**config.mk**
```make
export PLATFORM = ihp-sg13g2
export DESIGN_NAME = load_store_unit
export DESIGN_NICKNAME = d
export VERILOG_FILES = /design/src/rtl/load_store_unit.sv
export SDC_FILE = /design/constraint.sdc
export NUM_CORES = 1
export LEC_CHECK = 0
export BUFFER_PORTS_ARGS = -buffer_cell sg13g2_buf_2
export CAP_MARGIN = 20
export CORE_MARGIN = 25
export CORE_UTILIZATION = 47
export CTS_CLUSTER_SIZE = 4
export DETAILED_ROUTE_END_ITERATION = 8
export PLACE_DENSITY = 0.78
export SLEW_MARGIN = 0
export SYNTH_ARGS = -nofsm -noshare
export SYNTH_HDL_FRONTEND = slang
export SYNTH_SLANG_ARGS = --single-unit
```
**constraint.sdc**
```tcl
create_clock -name iClk -period 0.9 [get_ports iClk]
set_input_delay 0.045 -clock iClk [delete_from_list [all_inputs] [get_ports iClk]]
set_output_delay 0.045 -clock iClk [all_outputs]
set_load 0.05 [all_outputs]
```
**src/rtl/load_store_unit.sv**
```systemverilog
// Memory-stage load/store responder: validates funct3/alignment, runs a req/ack data-memory access
// with timeout abort, and returns formatted load data as a one-cycle register writeback pulse.
module load_store_unit #(
  parameter int XLEN    = 32,
  parameter int REG_W   = 5,
  parameter int TIMEOUT = 255
) (
  input  logic             iClk,
  input  logic             iRst,
  input  logic [XLEN-1:0]  iAddr,
  input  logic [XLEN-1:0]  iData,
  input  logic [REG_W-1:0] iRdAddr,
  input  logic [2:0]       iOpType,
  input  logic             iRead,
  input  logic             iWrite,
  output logic             oReady,
  output logic             oMemReq,
  output logic             oMemWe,
  output logic [XLEN-1:0]  oMemAddr,
  output logic [XLEN-1:0]  oMemWdata,
  output logic [3:0]       oMemBe,
  input  logic [XLEN-1:0]  iMemRdata,
  input  logic             iMemAck,
  output logic             oRegDv,
  output logic [REG_W-1:0] oRegAddr,
  output logic [XLEN-1:0]  oRegData,
  output logic             oErr
);

  typedef enum logic {S_IDLE = 1'b0, S_WAIT = 1'b1} state_t;

  localparam logic [15:0] TO_LAST = 16'(TIMEOUT - 1);

  state_t           r_state, w_state_nxt;
  logic [15:0]      r_cnt, w_cnt_nxt;
  logic             r_mem_req, w_req_nxt;
  logic             r_mem_we, w_we_nxt;
  logic [XLEN-1:0]  r_mem_addr, w_addr_nxt;
  logic [XLEN-1:0]  r_mem_wdata, w_wdata_nxt;
  logic [3:0]       r_mem_be, w_be_nxt;
  logic [2:0]       r_op, w_op_nxt;
  logic [REG_W-1:0] r_rd, w_rd_nxt;
  logic [1:0]       r_lane, w_lane_nxt;
  logic             r_reg_dv, w_dv_nxt;
  logic [REG_W-1:0] r_reg_addr, w_reg_addr_nxt;
  logic [XLEN-1:0]  r_reg_data, w_reg_data_nxt;
  logic             r_err, w_err_nxt;

  logic             w_legal, w_misalign;
  logic [XLEN-1:0]  w_st_wdata;
  logic [3:0]       w_st_be;
  logic [7:0]       w_ld_byte;
  logic [15:0]      w_ld_half;
  logic [XLEN-1:0]  w_ld_fmt;

  // Request decode: legality, alignment and lane-replicated store formatting.
  always_comb begin
    w_legal    = iWrite ? (iOpType inside {3'd0, 3'd1, 3'd2})
                        : (iOpType inside {3'd0, 3'd1, 3'd2, 3'd4, 3'd5});
    w_misalign = ((iOpType[1:0] == 2'd1) && iAddr[0]) ||
                 ((iOpType[1:0] == 2'd2) && (iAddr[1:0] != 2'b00));
    w_st_wdata = iData;
    w_st_be    = 4'b1111;
    case (iOpType[1:0])
      2'd0: begin
        w_st_wdata = {4{iData[7:0]}};
        w_st_be    = 4'b0001 << iAddr[1:0];
      end
      2'd1: begin
        w_st_wdata = {2{iData[15:0]}};
        w_st_be    = 4'b0011 << iAddr[1:0];
      end
      default: ;
    endcase
    if (!iWrite) w_st_be = 4'b1111;
  end

  // Load formatting from the lane captured at accept time.
  always_comb begin
    w_ld_byte = iMemRdata[{r_lane, 3'b000} +: 8];
    w_ld_half = iMemRdata[{r_lane[1], 4'b0000} +: 16];
    case (r_op)
      3'd0:    w_ld_fmt = {{(XLEN-8){w_ld_byte[7]}}, w_ld_byte};
      3'd1:    w_ld_fmt = {{(XLEN-16){w_ld_half[15]}}, w_ld_half};
      3'd4:    w_ld_fmt = {{(XLEN-8){1'b0}}, w_ld_byte};
      3'd5:    w_ld_fmt = {{(XLEN-16){1'b0}}, w_ld_half};
      default: w_ld_fmt = iMemRdata;
    endcase
  end

  always_comb begin
    w_state_nxt    = r_state;
    w_cnt_nxt      = r_cnt;
    w_req_nxt      = r_mem_req;
    w_we_nxt       = r_mem_we;
    w_addr_nxt     = r_mem_addr;
    w_wdata_nxt    = r_mem_wdata;
    w_be_nxt       = r_mem_be;
    w_op_nxt       = r_op;
    w_rd_nxt       = r_rd;
    w_lane_nxt     = r_lane;
    w_dv_nxt       = 1'b0;
    w_reg_addr_nxt = r_reg_addr;
    w_reg_data_nxt = r_reg_data;
    w_err_nxt      = 1'b0;
    case (r_state)
      S_IDLE: begin
        if (iRead || iWrite) begin
          if ((iRead && iWrite) || !w_legal || w_misalign) begin
            w_err_nxt = 1'b1;
          end else begin
            w_state_nxt = S_WAIT;
            w_cnt_nxt   = '0;
            w_req_nxt   = 1'b1;
            w_we_nxt    = iWrite;
            w_addr_nxt  = {iAddr[XLEN-1:2], 2'b00};
            w_wdata_nxt = w_st_wdata;
            w_be_nxt    = w_st_be;
            w_op_nxt    = iOpType;
            w_rd_nxt    = iRdAddr;
            w_lane_nxt  = iAddr[1:0];
          end
        end
      end
      S_WAIT: begin
        // An ack arriving on the timeout cycle still completes the access.
        if (iMemAck) begin
          w_state_nxt = S_IDLE;
          w_req_nxt   = 1'b0;
          if (!r_mem_we && (r_rd != '0)) begin
            w_dv_nxt       = 1'b1;
            w_reg_addr_nxt = r_rd;
            w_reg_data_nxt = w_ld_fmt;
          end
        end else if (r_cnt == TO_LAST) begin
          w_state_nxt = S_IDLE;
          w_req_nxt   = 1'b0;
          w_err_nxt   = 1'b1;
        end else begin
          w_cnt_nxt = r_cnt + 16'd1;
        end
      end
      default: w_state_nxt = S_IDLE;
    endcase
  end

  always_ff @(posedge iClk or negedge iRst) begin
    if (!iRst) begin
      r_state     <= S_IDLE;
      r_cnt       <= '0;
      r_mem_req   <= 1'b0;
      r_mem_we    <= 1'b0;
      r_mem_addr  <= '0;
      r_mem_wdata <= '0;
      r_mem_be    <= '0;
      r_op        <= '0;
      r_rd        <= '0;
      r_lane      <= '0;
      r_reg_dv    <= 1'b0;
      r_reg_addr  <= '0;
      r_reg_data  <= '0;
      r_err       <= 1'b0;
    end else begin
      r_state     <= w_state_nxt;
      r_cnt       <= w_cnt_nxt;
      r_mem_req   <= w_req_nxt;
      r_mem_we    <= w_we_nxt;
      r_mem_addr  <= w_addr_nxt;
      r_mem_wdata <= w_wdata_nxt;
      r_mem_be    <= w_be_nxt;
      r_op        <= w_op_nxt;
      r_rd        <= w_rd_nxt;
      r_lane      <= w_lane_nxt;
      r_reg_dv    <= w_dv_nxt;
      r_reg_addr  <= w_reg_addr_nxt;
      r_reg_data  <= w_reg_data_nxt;
      r_err       <= w_err_nxt;
    end
  end

  assign oReady    = (r_state == S_IDLE);
  assign oMemReq   = r_mem_req;
  assign oMemWe    = r_mem_we;
  assign oMemAddr  = r_mem_addr;
  assign oMemWdata = r_mem_wdata;
  assign oMemBe    = r_mem_be;
  assign oRegDv    = r_reg_dv;
  assign oRegAddr  = r_reg_addr;
  assign oRegData  = r_reg_data;
  assign oErr      = r_err;

endmodule
```
==> results.toml, run 1 <==
[floorplanning]
start_util = 0.479
die_x_um = 207
core_area_mm2 = 0.0243
nWellTaps = 0
ios = 219
die-area_mm2 = 0.0430
die_height_um = 207
rows = 41

[global_routing]
grt_pass1_vias = 6502
antenna_found_initial = 0
track_usage = 0.107
grt_pass1_wl_mm = 50.9
grt_max_degree = 17
gr-total-overflow = 0

[route]
drt_wl_total_mm = 36.3
drc = 0
vias = 6432
drt_iter0_markers = 415
viasPerCell = 5.96
drtPass1Iterations = 5
wl_per_cell_um = 33.6
antenna_left = 0

[place]
gp_congestion = 0.615
dp_hpwl_mm = 23.2
port_buffers = 216
dpl-instance-area_mm2 = 0.0146

[layout]
drive_above_1_share = 0.363
fin_nets = 1185
fillers = 826
post-route-util = 0.784
diodes = 0
syn_to_final_growth_pct = 63.8
fin_area_mm2 = 0.0191

[synth]
synthCells = 579
yosysWarnings = 1
syn_area_mm2 = 0.0116
ys_top_cells_by_count = "dfrbpq_1 (134), mux2_1 (80), nand2_1 (42)"
synth_seq_area_share = 0.564
yosys-top-cells-area = "dfrbpq_1 (56%), mux2_1 (12%), nand3_1 (2.8%)"
yosys_register_bits = 134
synth.distinct_cells = 34
synth_top_area_frac = 0.564
synth.most_common_cell = "dfrbpq_1"
synth.avg_cell_area_um2 = 20.1
yosysTopAreaCell = "dfrbpq_1"
synthFlopType = "dfrbpq_1"

[sta]
tns_ps = -8960
rsz0062_at_grt = "yes"
worst_pin_slew_ps = 240
drv_fanout = 1
period_minus_slack_ps = 1070
finalSetupViolations = 124
hold-worst-slack_ps = 6.12
fin_crit_sh = 1.19
setup_ws_ps = -174
maxSlewHeadroom = 0.904
hold_violations = 0
max_freq_ghz = 0.931
slew_viol_final = 0
fin_skew_ps = 14.9

[clock_network]
cts.htree.levels = 5
cts_root_buf = "buf_8"
cts.sink_count = 134
clk-insertion-delay-late_ps = 380
cts_max_path_buffers = 3
cts_buffers = 49
path_clk_slew_ps = 30
cts_tree = "built"

[setup_path]
worstSetupEndpointType = "flop"
path_cells = "nor3_2, a21o_1, buf_8, inv_8, nand3_1, buf_4, buf_8, nand3_1"
cp.arrival_ps = 1310
crit_type = "reg2reg"
crit_fanout = 5
slowest_stage = "dfrbpq_1"
crit_path_start_kind = "flop"
slowest_delay_ps = 180
cp.required_ps = 1140

[power]
p_leak_nw = 572
ir_drop_mv = 38.7
powerDensity_mw_per_mm2 = 1390
power_w = 0.0265

[flow_run]
cap_violations = 0

[outcome]
failed_checks = "fanout limit, setup timing"
status = "complete, but fails checks"

[worst_hold_path]
hold_class = "in2reg"
==> registers in the layout, indices dropped and copies added (netlist names), 2 cells and up <==
| name | cells |
|---|---|
| r_op | 3 |
| oRegData | 32 |
| r_lane | 2 |
| r_rd | 5 |
| oMemAddr | 30 |
| oMemBe | 4 |
| r_cnt | 16 |
| oMemWdata | 32 |
| oRegAddr | 5 |
==> cell type report <==
class / count / area (µm²) / area share
Timing Repair Buffer: 486 / 6390 / 0.335
Sequential cell: 134 / 6580 / 0.345
Multi-Input combinational cell: 379 / 4410 / 0.231
Clock inverter: 6 / 32.7 / 0.00171
Clock buffer: 49 / 1500 / 0.0789
Inverter: 24 / 145 / 0.00761
Tie cell: 2 / 14.5 / 0.000761
==> stage by stage <==
step / setup slack, ps / std cells
after floorplan: -103 / 580
after global placement: -117 / 900
after detailed placement: -154 / 901
after CTS: -135 / 1073
after global routing: -291 / 1080
final: -174 / 1080
==> path summary, 6_finish.rpt <==
path                                  start            end  slack (ps)  cells past startpoint
worst max register to register      r_rd[0]   oRegData[17]        -170                      8
worst max-delay path                r_rd[0]   oRegData[17]        -170                      8
max in group asynchronous              iRst  oMemWdata[31]         110                      5
worst min register to register  oRegData[7]    oRegData[7]         290                      2
min in group asynchronous              iRst       r_cnt[8]         320                      2
worst min-delay path             iOpType[2]        r_op[2]           6                      3
==> cell families (layout without fill, tap and decap cells) <==
kind of cell / count (synthesis) / after routing / share of synthesized area
simple gates: 179 / 179 / 0.132
flops: 134 / 134 / 0.564
compound gates: 109 / 109 / 0.0967
mux: 80 / 80 / 0.125
buf+inv: 65 / 565 / 0.0682
xor+xnor: 11 / 11 / 0.0137
other cells: 1 / 2 / 0.000623
==> power breakdown <==
group | internal (W) | total (W) | switching, W
registers | 0.0105 | 0.0112 | 0.000732
logic | 0.00286 | 0.00775 | 0.00488
clock network | 0.00528 | 0.00755 | 0.00227
==> layer usage <==
layer / global-route usage / vias up / routed length, µm / part of all wire
Metal3: 0.155 / 277 / 14800 / 0.41
Metal2: 0.282 / 3029 / 19300 / 0.53
Metal5: 0 / - / 48 / 0.0013
Metal1: - / 3124 / - / -
Metal4: 0.00716 / 2 / 2150 / 0.059
==> worst max-delay path: cells and delay by family (launching register included) <==
| family | cells | cell delay, ps |
|---|---|---|
| compound gates | 1 | 150 |
| flops | 1 | 180 |
| buf+inv | 4 | 350 |
| simple gates | 3 | 260 |
==> placed cells by master (no fill, tap or decap), types with 4 or more instances in the layout <==
| cell type | count |
|---|---|
| nand2_1 | 37 |
| a21oi_1 | 28 |
| xor2_1 | 6 |
| buf_2 | 236 |
| buf_8 | 60 |
| dfrbpq_1 | 127 |
| nand3_1 | 36 |
| nor3_2 | 4 |
| a221oi_1 | 8 |
| buf_1 | 88 |
| mux2_1 | 80 |
| and2_1 | 12 |
| dfrbpq_2 | 7 |
| buf_16 | 43 |
| nor2b_1 | 15 |
| buf_4 | 6 |
| a21oi_2 | 11 |
| nand4_1 | 5 |
| nand2_2 | 5 |
| a22oi_1 | 19 |
| xnor2_1 | 5 |
| inv_1 | 28 |
| o21ai_1 | 34 |
| nand2b_1 | 6 |
| dlygate4sd3_1 | 102 |
| a21o_1 | 9 |
| nor2_2 | 9 |
| nor2_1 | 31 |
==> timing repair <==
| action | CTS | global route |
|---|---|---|
| endpoints found under the hold margin | 104 | 0 |
| pin swaps | 32 | 16 |
| hold buffers | 102 | 0 |
| setup buffers | 15 | 13 |
| gates resized for setup | 77 | 45 |
| setup endpoints to repair | 128 | 144 |
(Power assumes the default switching activity.)
==> run 2: changes to the inputs <==
- ABC_AREA: not set -> 1
==> results.toml, run 2 <==
[place]
gp_congestion = 0.612
port_buffers = 216
pre_cts_slack_ps = -189
dp_hpwl_mm = 23.5

[route]
antenna_left = 0
wl_per_cell_um = 34.8
drt_wl_total_mm = 41.4
viasPerCell = 6.23
drt_iter0_markers = 658
vias = 7430
drtPass1Iterations = 5
drc = 0

[global_routing]
track_usage = 0.117
grt_max_degree = 17
grt_pass1_wl_mm = 54.8
antenna_found_initial = 0
gr-total-overflow = 0
grt_pass1_vias = 6897

[worst_hold_path]
hold_class = "in2reg"

[layout]
fillers = 658
drive_above_1_share = 0.395
post-route-util = 0.846
final_cell_mix = "buf_2 (241), dfrbpq_1 (123), buf_1 (118), dlygate4sd3_1 (104), inv_1 (91)"
fin_nets = 1296
diodes = 0
syn_to_final_growth_pct = 74.2
final_common_cell = "buf_2"

[power]
powerDensity_mw_per_mm2 = 1370
p_leak_nw = 489
ir_drop_mv = 36.9

[clock_network]
cts.htree.levels = 5
cts_max_path_buffers = 3
cts.sink_count = 134
cts_root_buf = "buf_8"
cts_tree = "built"
cts_buffers = 49
clk-insertion-delay-late_ps = 370
path_clk_slew_ps = 30

[sta]
hold-worst-slack_ps = 50.8
worst_pin_slew_ps = 297
rsz0062_at_grt = "yes"
setup_ws_ps = -327
maxSlewHeadroom = 0.881
finalSetupViolations = 126
period_minus_slack_ps = 1230
hold_violations = 0
slew_viol_final = 0
max_freq_ghz = 0.815
fin_skew_ps = 8.33
fin_crit_sh = 1.36
drv_fanout = 1

[setup_path]
cp.arrival_ps = 1480
cp.required_ps = 1160
critPathMostFrequentCell = "nand4_1"
path_cells = "nand3_1, nor2_2, nand4_1, nor3_2, nand4_1, nand2_1, nor2b_2"
crit_path_start_kind = "flop"
critPathTopFamily = "simple AND/OR/NAND/NOR gates"
cp.buffers_inverters = 0
worstSetupEndpointType = "flop"
crit_fanout = 3
slowest_stage = "dfrbpq_2"
crit_type = "reg2reg"
slowest_delay_ps = 200

[synth]
syn_area_mm2 = 0.0114
yosysTopAreaCell = "dfrbpq_1"
ys_top_cells_by_count = "dfrbpq_1 (134), inv_1 (92), nand2_1 (56)"
synth.most_common_cell = "dfrbpq_1"
synth.distinct_cells = 31
yosys-top-cells-area = "dfrbpq_1 (58%), mux2_1 (6.4%), inv_1 (4.4%)"
synth_seq_area_share = 0.577
yosysWarnings = 1
yosys_register_bits = 134
synth.avg_cell_area_um2 = 17.8
synthCells = 641
synth_top_area_frac = 0.577
synthFlopType = "dfrbpq_1"

[floorplanning]
die_x_um = 206
die-area_mm2 = 0.0423
rows = 40
start_util = 0.485
ios = 219
core_area_mm2 = 0.0234
die_height_um = 206
nWellTaps = 0

[outcome]
failed_checks = "fanout limit, setup timing"
status = "complete, but fails checks"

[flow_run]
cap_violations = 0
## run 2: cell count changes after synthesis, moves of 10 or more
cell and delta:
o21ai_1 +21, and2_1 -12, nand2_1 +14, nor2b_1 -15
a22oi_1 +15, nand3_1 -31, a21oi_1 +14, mux2_1 -40
inv_1 +69, a221oi_1 +14, nor3_1 +10
## run 2: repair_timing
item / 4_1_cts / 5_1_grt
hold buffers: 104 / 0
hold endpoints to repair: 103 / 0
setup endpoints to repair: 133 / 134
setup buffers: 30 / 20
resized for setup: 107 / 102
pin swaps: 27 / 39
## run 2: area by class of cell
cell class	count	area, µm²	share of cell area
timing repair buffer	531	6910	0.348
tie	2	14.5	0.000732
clock inverter	6	32.7	0.00165
multi-input combinational	374	4190	0.211
inverter	95	581	0.0293
clock buffer	50	1510	0.0762
sequential	134	6580	0.332
## run 2: logic make-up (layout without fill, tap and decap cells)
kind of cell    after synthesis  count (layout)  synth area share
simple gates                167             167             0.124
xor+xnor                      2               2           0.00255
other cells                   1               2          0.000638
buf+inv                     132             682            0.0821
mux                          40              40            0.0638
compound gates              165             165             0.149
flops                       134             134             0.577
## run 2: metal layers
| metal | vias up | track usage | wire length (µm) |
|---|---|---|---|
| Metal1 | 3376 | - | - |
| Metal2 | 3629 | 0.308 | 22200 |
| Metal3 | 420 | 0.167 | 16400 |
| Metal4 | 5 | 0.0104 | 2860 |
| Metal5 | - | 0 | 25 |
## run 2: path summary, 6_finish.rpt
| check | end | depth (start not counted) | slack (ps) | startpoint |
|---|---|---|---|---|
| worst max-delay path | r_cnt[15] | 7 | -330 | r_cnt[1] |
| worst min-delay path | oMemBe[3] | 4 | 50 | iAddr[0] |
| worst max register to register | r_cnt[15] | 7 | -330 | r_cnt[1] |
| worst min register to register | oMemWdata[25] | 2 | 290 | oMemWdata[25] |
| max in group asynchronous | oMemWdata[7] | 3 | 520 | iRst |
| min in group asynchronous | oRegData[19] | 2 | 60 | iRst |
## run 2: tightest hold or removal path, stage by stage
cell and delay (ps):
buf_2 70, buf_1 80, nor2_1 70, o21ai_1 90
## run 2: power by group
group / total [W] / switching, W / internal [W]
logic: 0.00822 / 0.00519 / 0.00303
clock network: 0.00766 / 0.00236 / 0.00530
registers: 0.0112 / 0.000751 / 0.0105
total: 0.0271 / 0.00830 / 0.0188
## run 2: per-stage QoR
step / TNS, ps / cell area (µm²) / std cells / power (W)
6_report: -24670 / 19800 / 1192 / 0.0271
3_5_place_dp: -15490 / 14600 / 994 / 0.0180
2_1_floorplan: -4560 / 11500 / 642 / 0.0154
5_1_grt: -31510 / 19800 / 1192 / 0.0279
4_1_cts: -11040 / 18800 / 1183 / 0.0262
3_3_place_gp: -12970 / 14600 / 994 / 0.0178
==> run 3: changes to the inputs <==
- CORE_ASPECT_RATIO: not set -> 1.25
- SLEW_MARGIN: 0 -> not set
==> results.toml, run 3 (synthesized netlist as in run 2, its figures left out) <==
[outcome]
status = "complete, but fails checks"
failed_checks = "fanout limit, setup timing"

[power]
powerDensity_mw_per_mm2 = 1370
intPower_w = 0.0190
power_w = 0.0279
ir_drop_mv = 13.9
seqPwrFrac = 0.408
p_leak_nw = 479
p_sw_frac = 0.319
pwr-share-clk = 0.280
p_sw_w = 0.00891
combinationalPowerShare = 0.312

[place]
gp_congestion = 0.603
dp.cells = 1003
dp_hpwl_mm = 24.2
port_buffers = 216

[sta]
maxSlewHeadroom = 0.893
hold-worst-slack_ps = 14.5
setup_ws_ps = -310
rsz0062_at_grt = "yes"
worst_pin_slew_ps = 269
finalSetupViolations = 133
fin_skew_ps = 13.6
max_freq_ghz = 0.826
drv_fanout = 1
hold_violations = 0
fin_crit_sh = 1.34
period_minus_slack_ps = 1210
slew_viol_final = 0

[clock_network]
cts.htree.levels = 5
clk-insertion-delay-late_ps = 370
cts.sink_count = 134
cts_buffers = 49
path_clk_slew_ps = 30
cts_max_path_buffers = 3
cts_root_buf = "buf_8"
cts_tree = "built"

[floorplanning]
die_height_um = 224
core_area_mm2 = 0.0236
start_util = 0.482
nWellTaps = 0
die_x_um = 189
rows = 45
die-area_mm2 = 0.0424
ios = 219

[global_routing]
grt_max_degree = 17
track_usage = 0.125
gr-total-overflow = 0
grt_pass1_vias = 7304
grt_pass1_wl_mm = 59.2
antenna_found_initial = 0

[route]
routed-wl-metal4_mm = 4.92
wl_metal2_mm = 23.9
drc = 0
viasPerCell = 6.47
vias = 7823
drt_iter0_markers = 719
drt_wl_total_mm = 45.8
antenna_left = 0
drtPass1Iterations = 5
dr_wl_metal3_mm = 16.9
wl_per_cell_um = 37.8

[flow_run]
cap_violations = 0

[layout]
diodes = 0
final_common_cell = "buf_2"
drive_above_1_share = 0.410
final_cell_mix = "buf_2 (238), buf_1 (130), dfrbpq_1 (122), dlygate4sd3_1 (101), inv_1 (90)"
fin_nets = 1312
syn_to_final_growth_pct = 79.1
fin_cells = 1210

[setup_path]
crit_path_start_kind = "flop"
crit_type = "reg2reg"
worstSetupEndpointType = "flop"
cp.required_ps = 1120
cp.arrival_ps = 1430
crit_fanout = 8

[worst_hold_path]
hold_class = "in2reg"
## run 3: changes by cell type in the layout (fill, tap and decap cells not counted), moves of 3 or more
cell and change:
a21oi_1 -12, dlygate4sd3_1 -3, nand2_2 +4, buf_8 +8
a21oi_2 +12, buf_2 -3, buf_4 -4, buf_16 +8
buf_1 +12, nand2_1 -4
## run 3: final cells by class
class / count / area [µm²]
clock buffer: 52 / 1530
multi-input combinational: 374 / 4260
fill: 608 / 3210
timing repair buffer: 547 / 7400
sequential: 134 / 6590
clock inverter: 6 / 32.7
inverter: 95 / 566
tie: 2 / 14.5
## run 3: metal layers
layer	vias to the layer above	share of wire	global-route usage
Metal5	-	0.0016	0
Metal3	613	0.37	0.171
Metal1	3417	-	-
Metal4	16	0.11	0.00653
Metal2	3777	0.52	0.342
## run 3: metrics by stage
| step | TNS [ps] | instance area, µm² | setup slack, ps | utilization |
|---|---|---|---|---|
| CTS | -15360 | 19500 | -191 | 0.828 |
| global route | -29640 | 20400 | -359 | 0.864 |
| finish | -24800 | 20400 | -310 | 0.864 |
| floorplan | -4560 | 11500 | -93.8 | - |
| global placement | -18790 | 14800 | -245 | 0.627 |
| detailed placement | -24140 | 14800 | -435 | 0.628 |
## run 3: worst paths after layout
check	to	startpoint	cells past startpoint	slack [ps]
min in group asynchronous	r_cnt[14]	iRst	2	330
max	oRegData[27]	r_op[1]	4	-310
min	r_lane[1]	iAddr[1]	4	10
max in group asynchronous	oRegAddr[2]	iRst	4	170
max reg2reg	oRegData[27]	r_op[1]	4	-310
min reg2reg	oMemWdata[31]	oMemWdata[31]	2	290
## run 3: timing repair
item | CTS | global route
setup buffers | 31 | 27
endpoints found under the setup margin | 134 | 135
resized for setup | 145 | 95
hold buffers | 101 | 0
cloned | 0 | 0
pin swaps | 42 | 35
hold endpoints to repair | 103 | 0
## run 3: power by group through the flow
stage / combinational (W) / clock (W) / sequential [W]
global placement: 0.00680 / 0 / 0.0111
finish: 0.00870 / 0.00782 / 0.0114
floorplan: 0.00166 / 0 / 0.0137
global route: 0.00903 / 0.00812 / 0.0115
detailed placement: 0.00689 / 0 / 0.0111
CTS: 0.00780 / 0.00758 / 0.0112
## run 3: worst max-delay path, stage by stage, from the launching register on
cell	delay, ps
dfrbpq_1	210
buf_1	250
buf_1	300
a21oi_1	160
a22oi_1	150
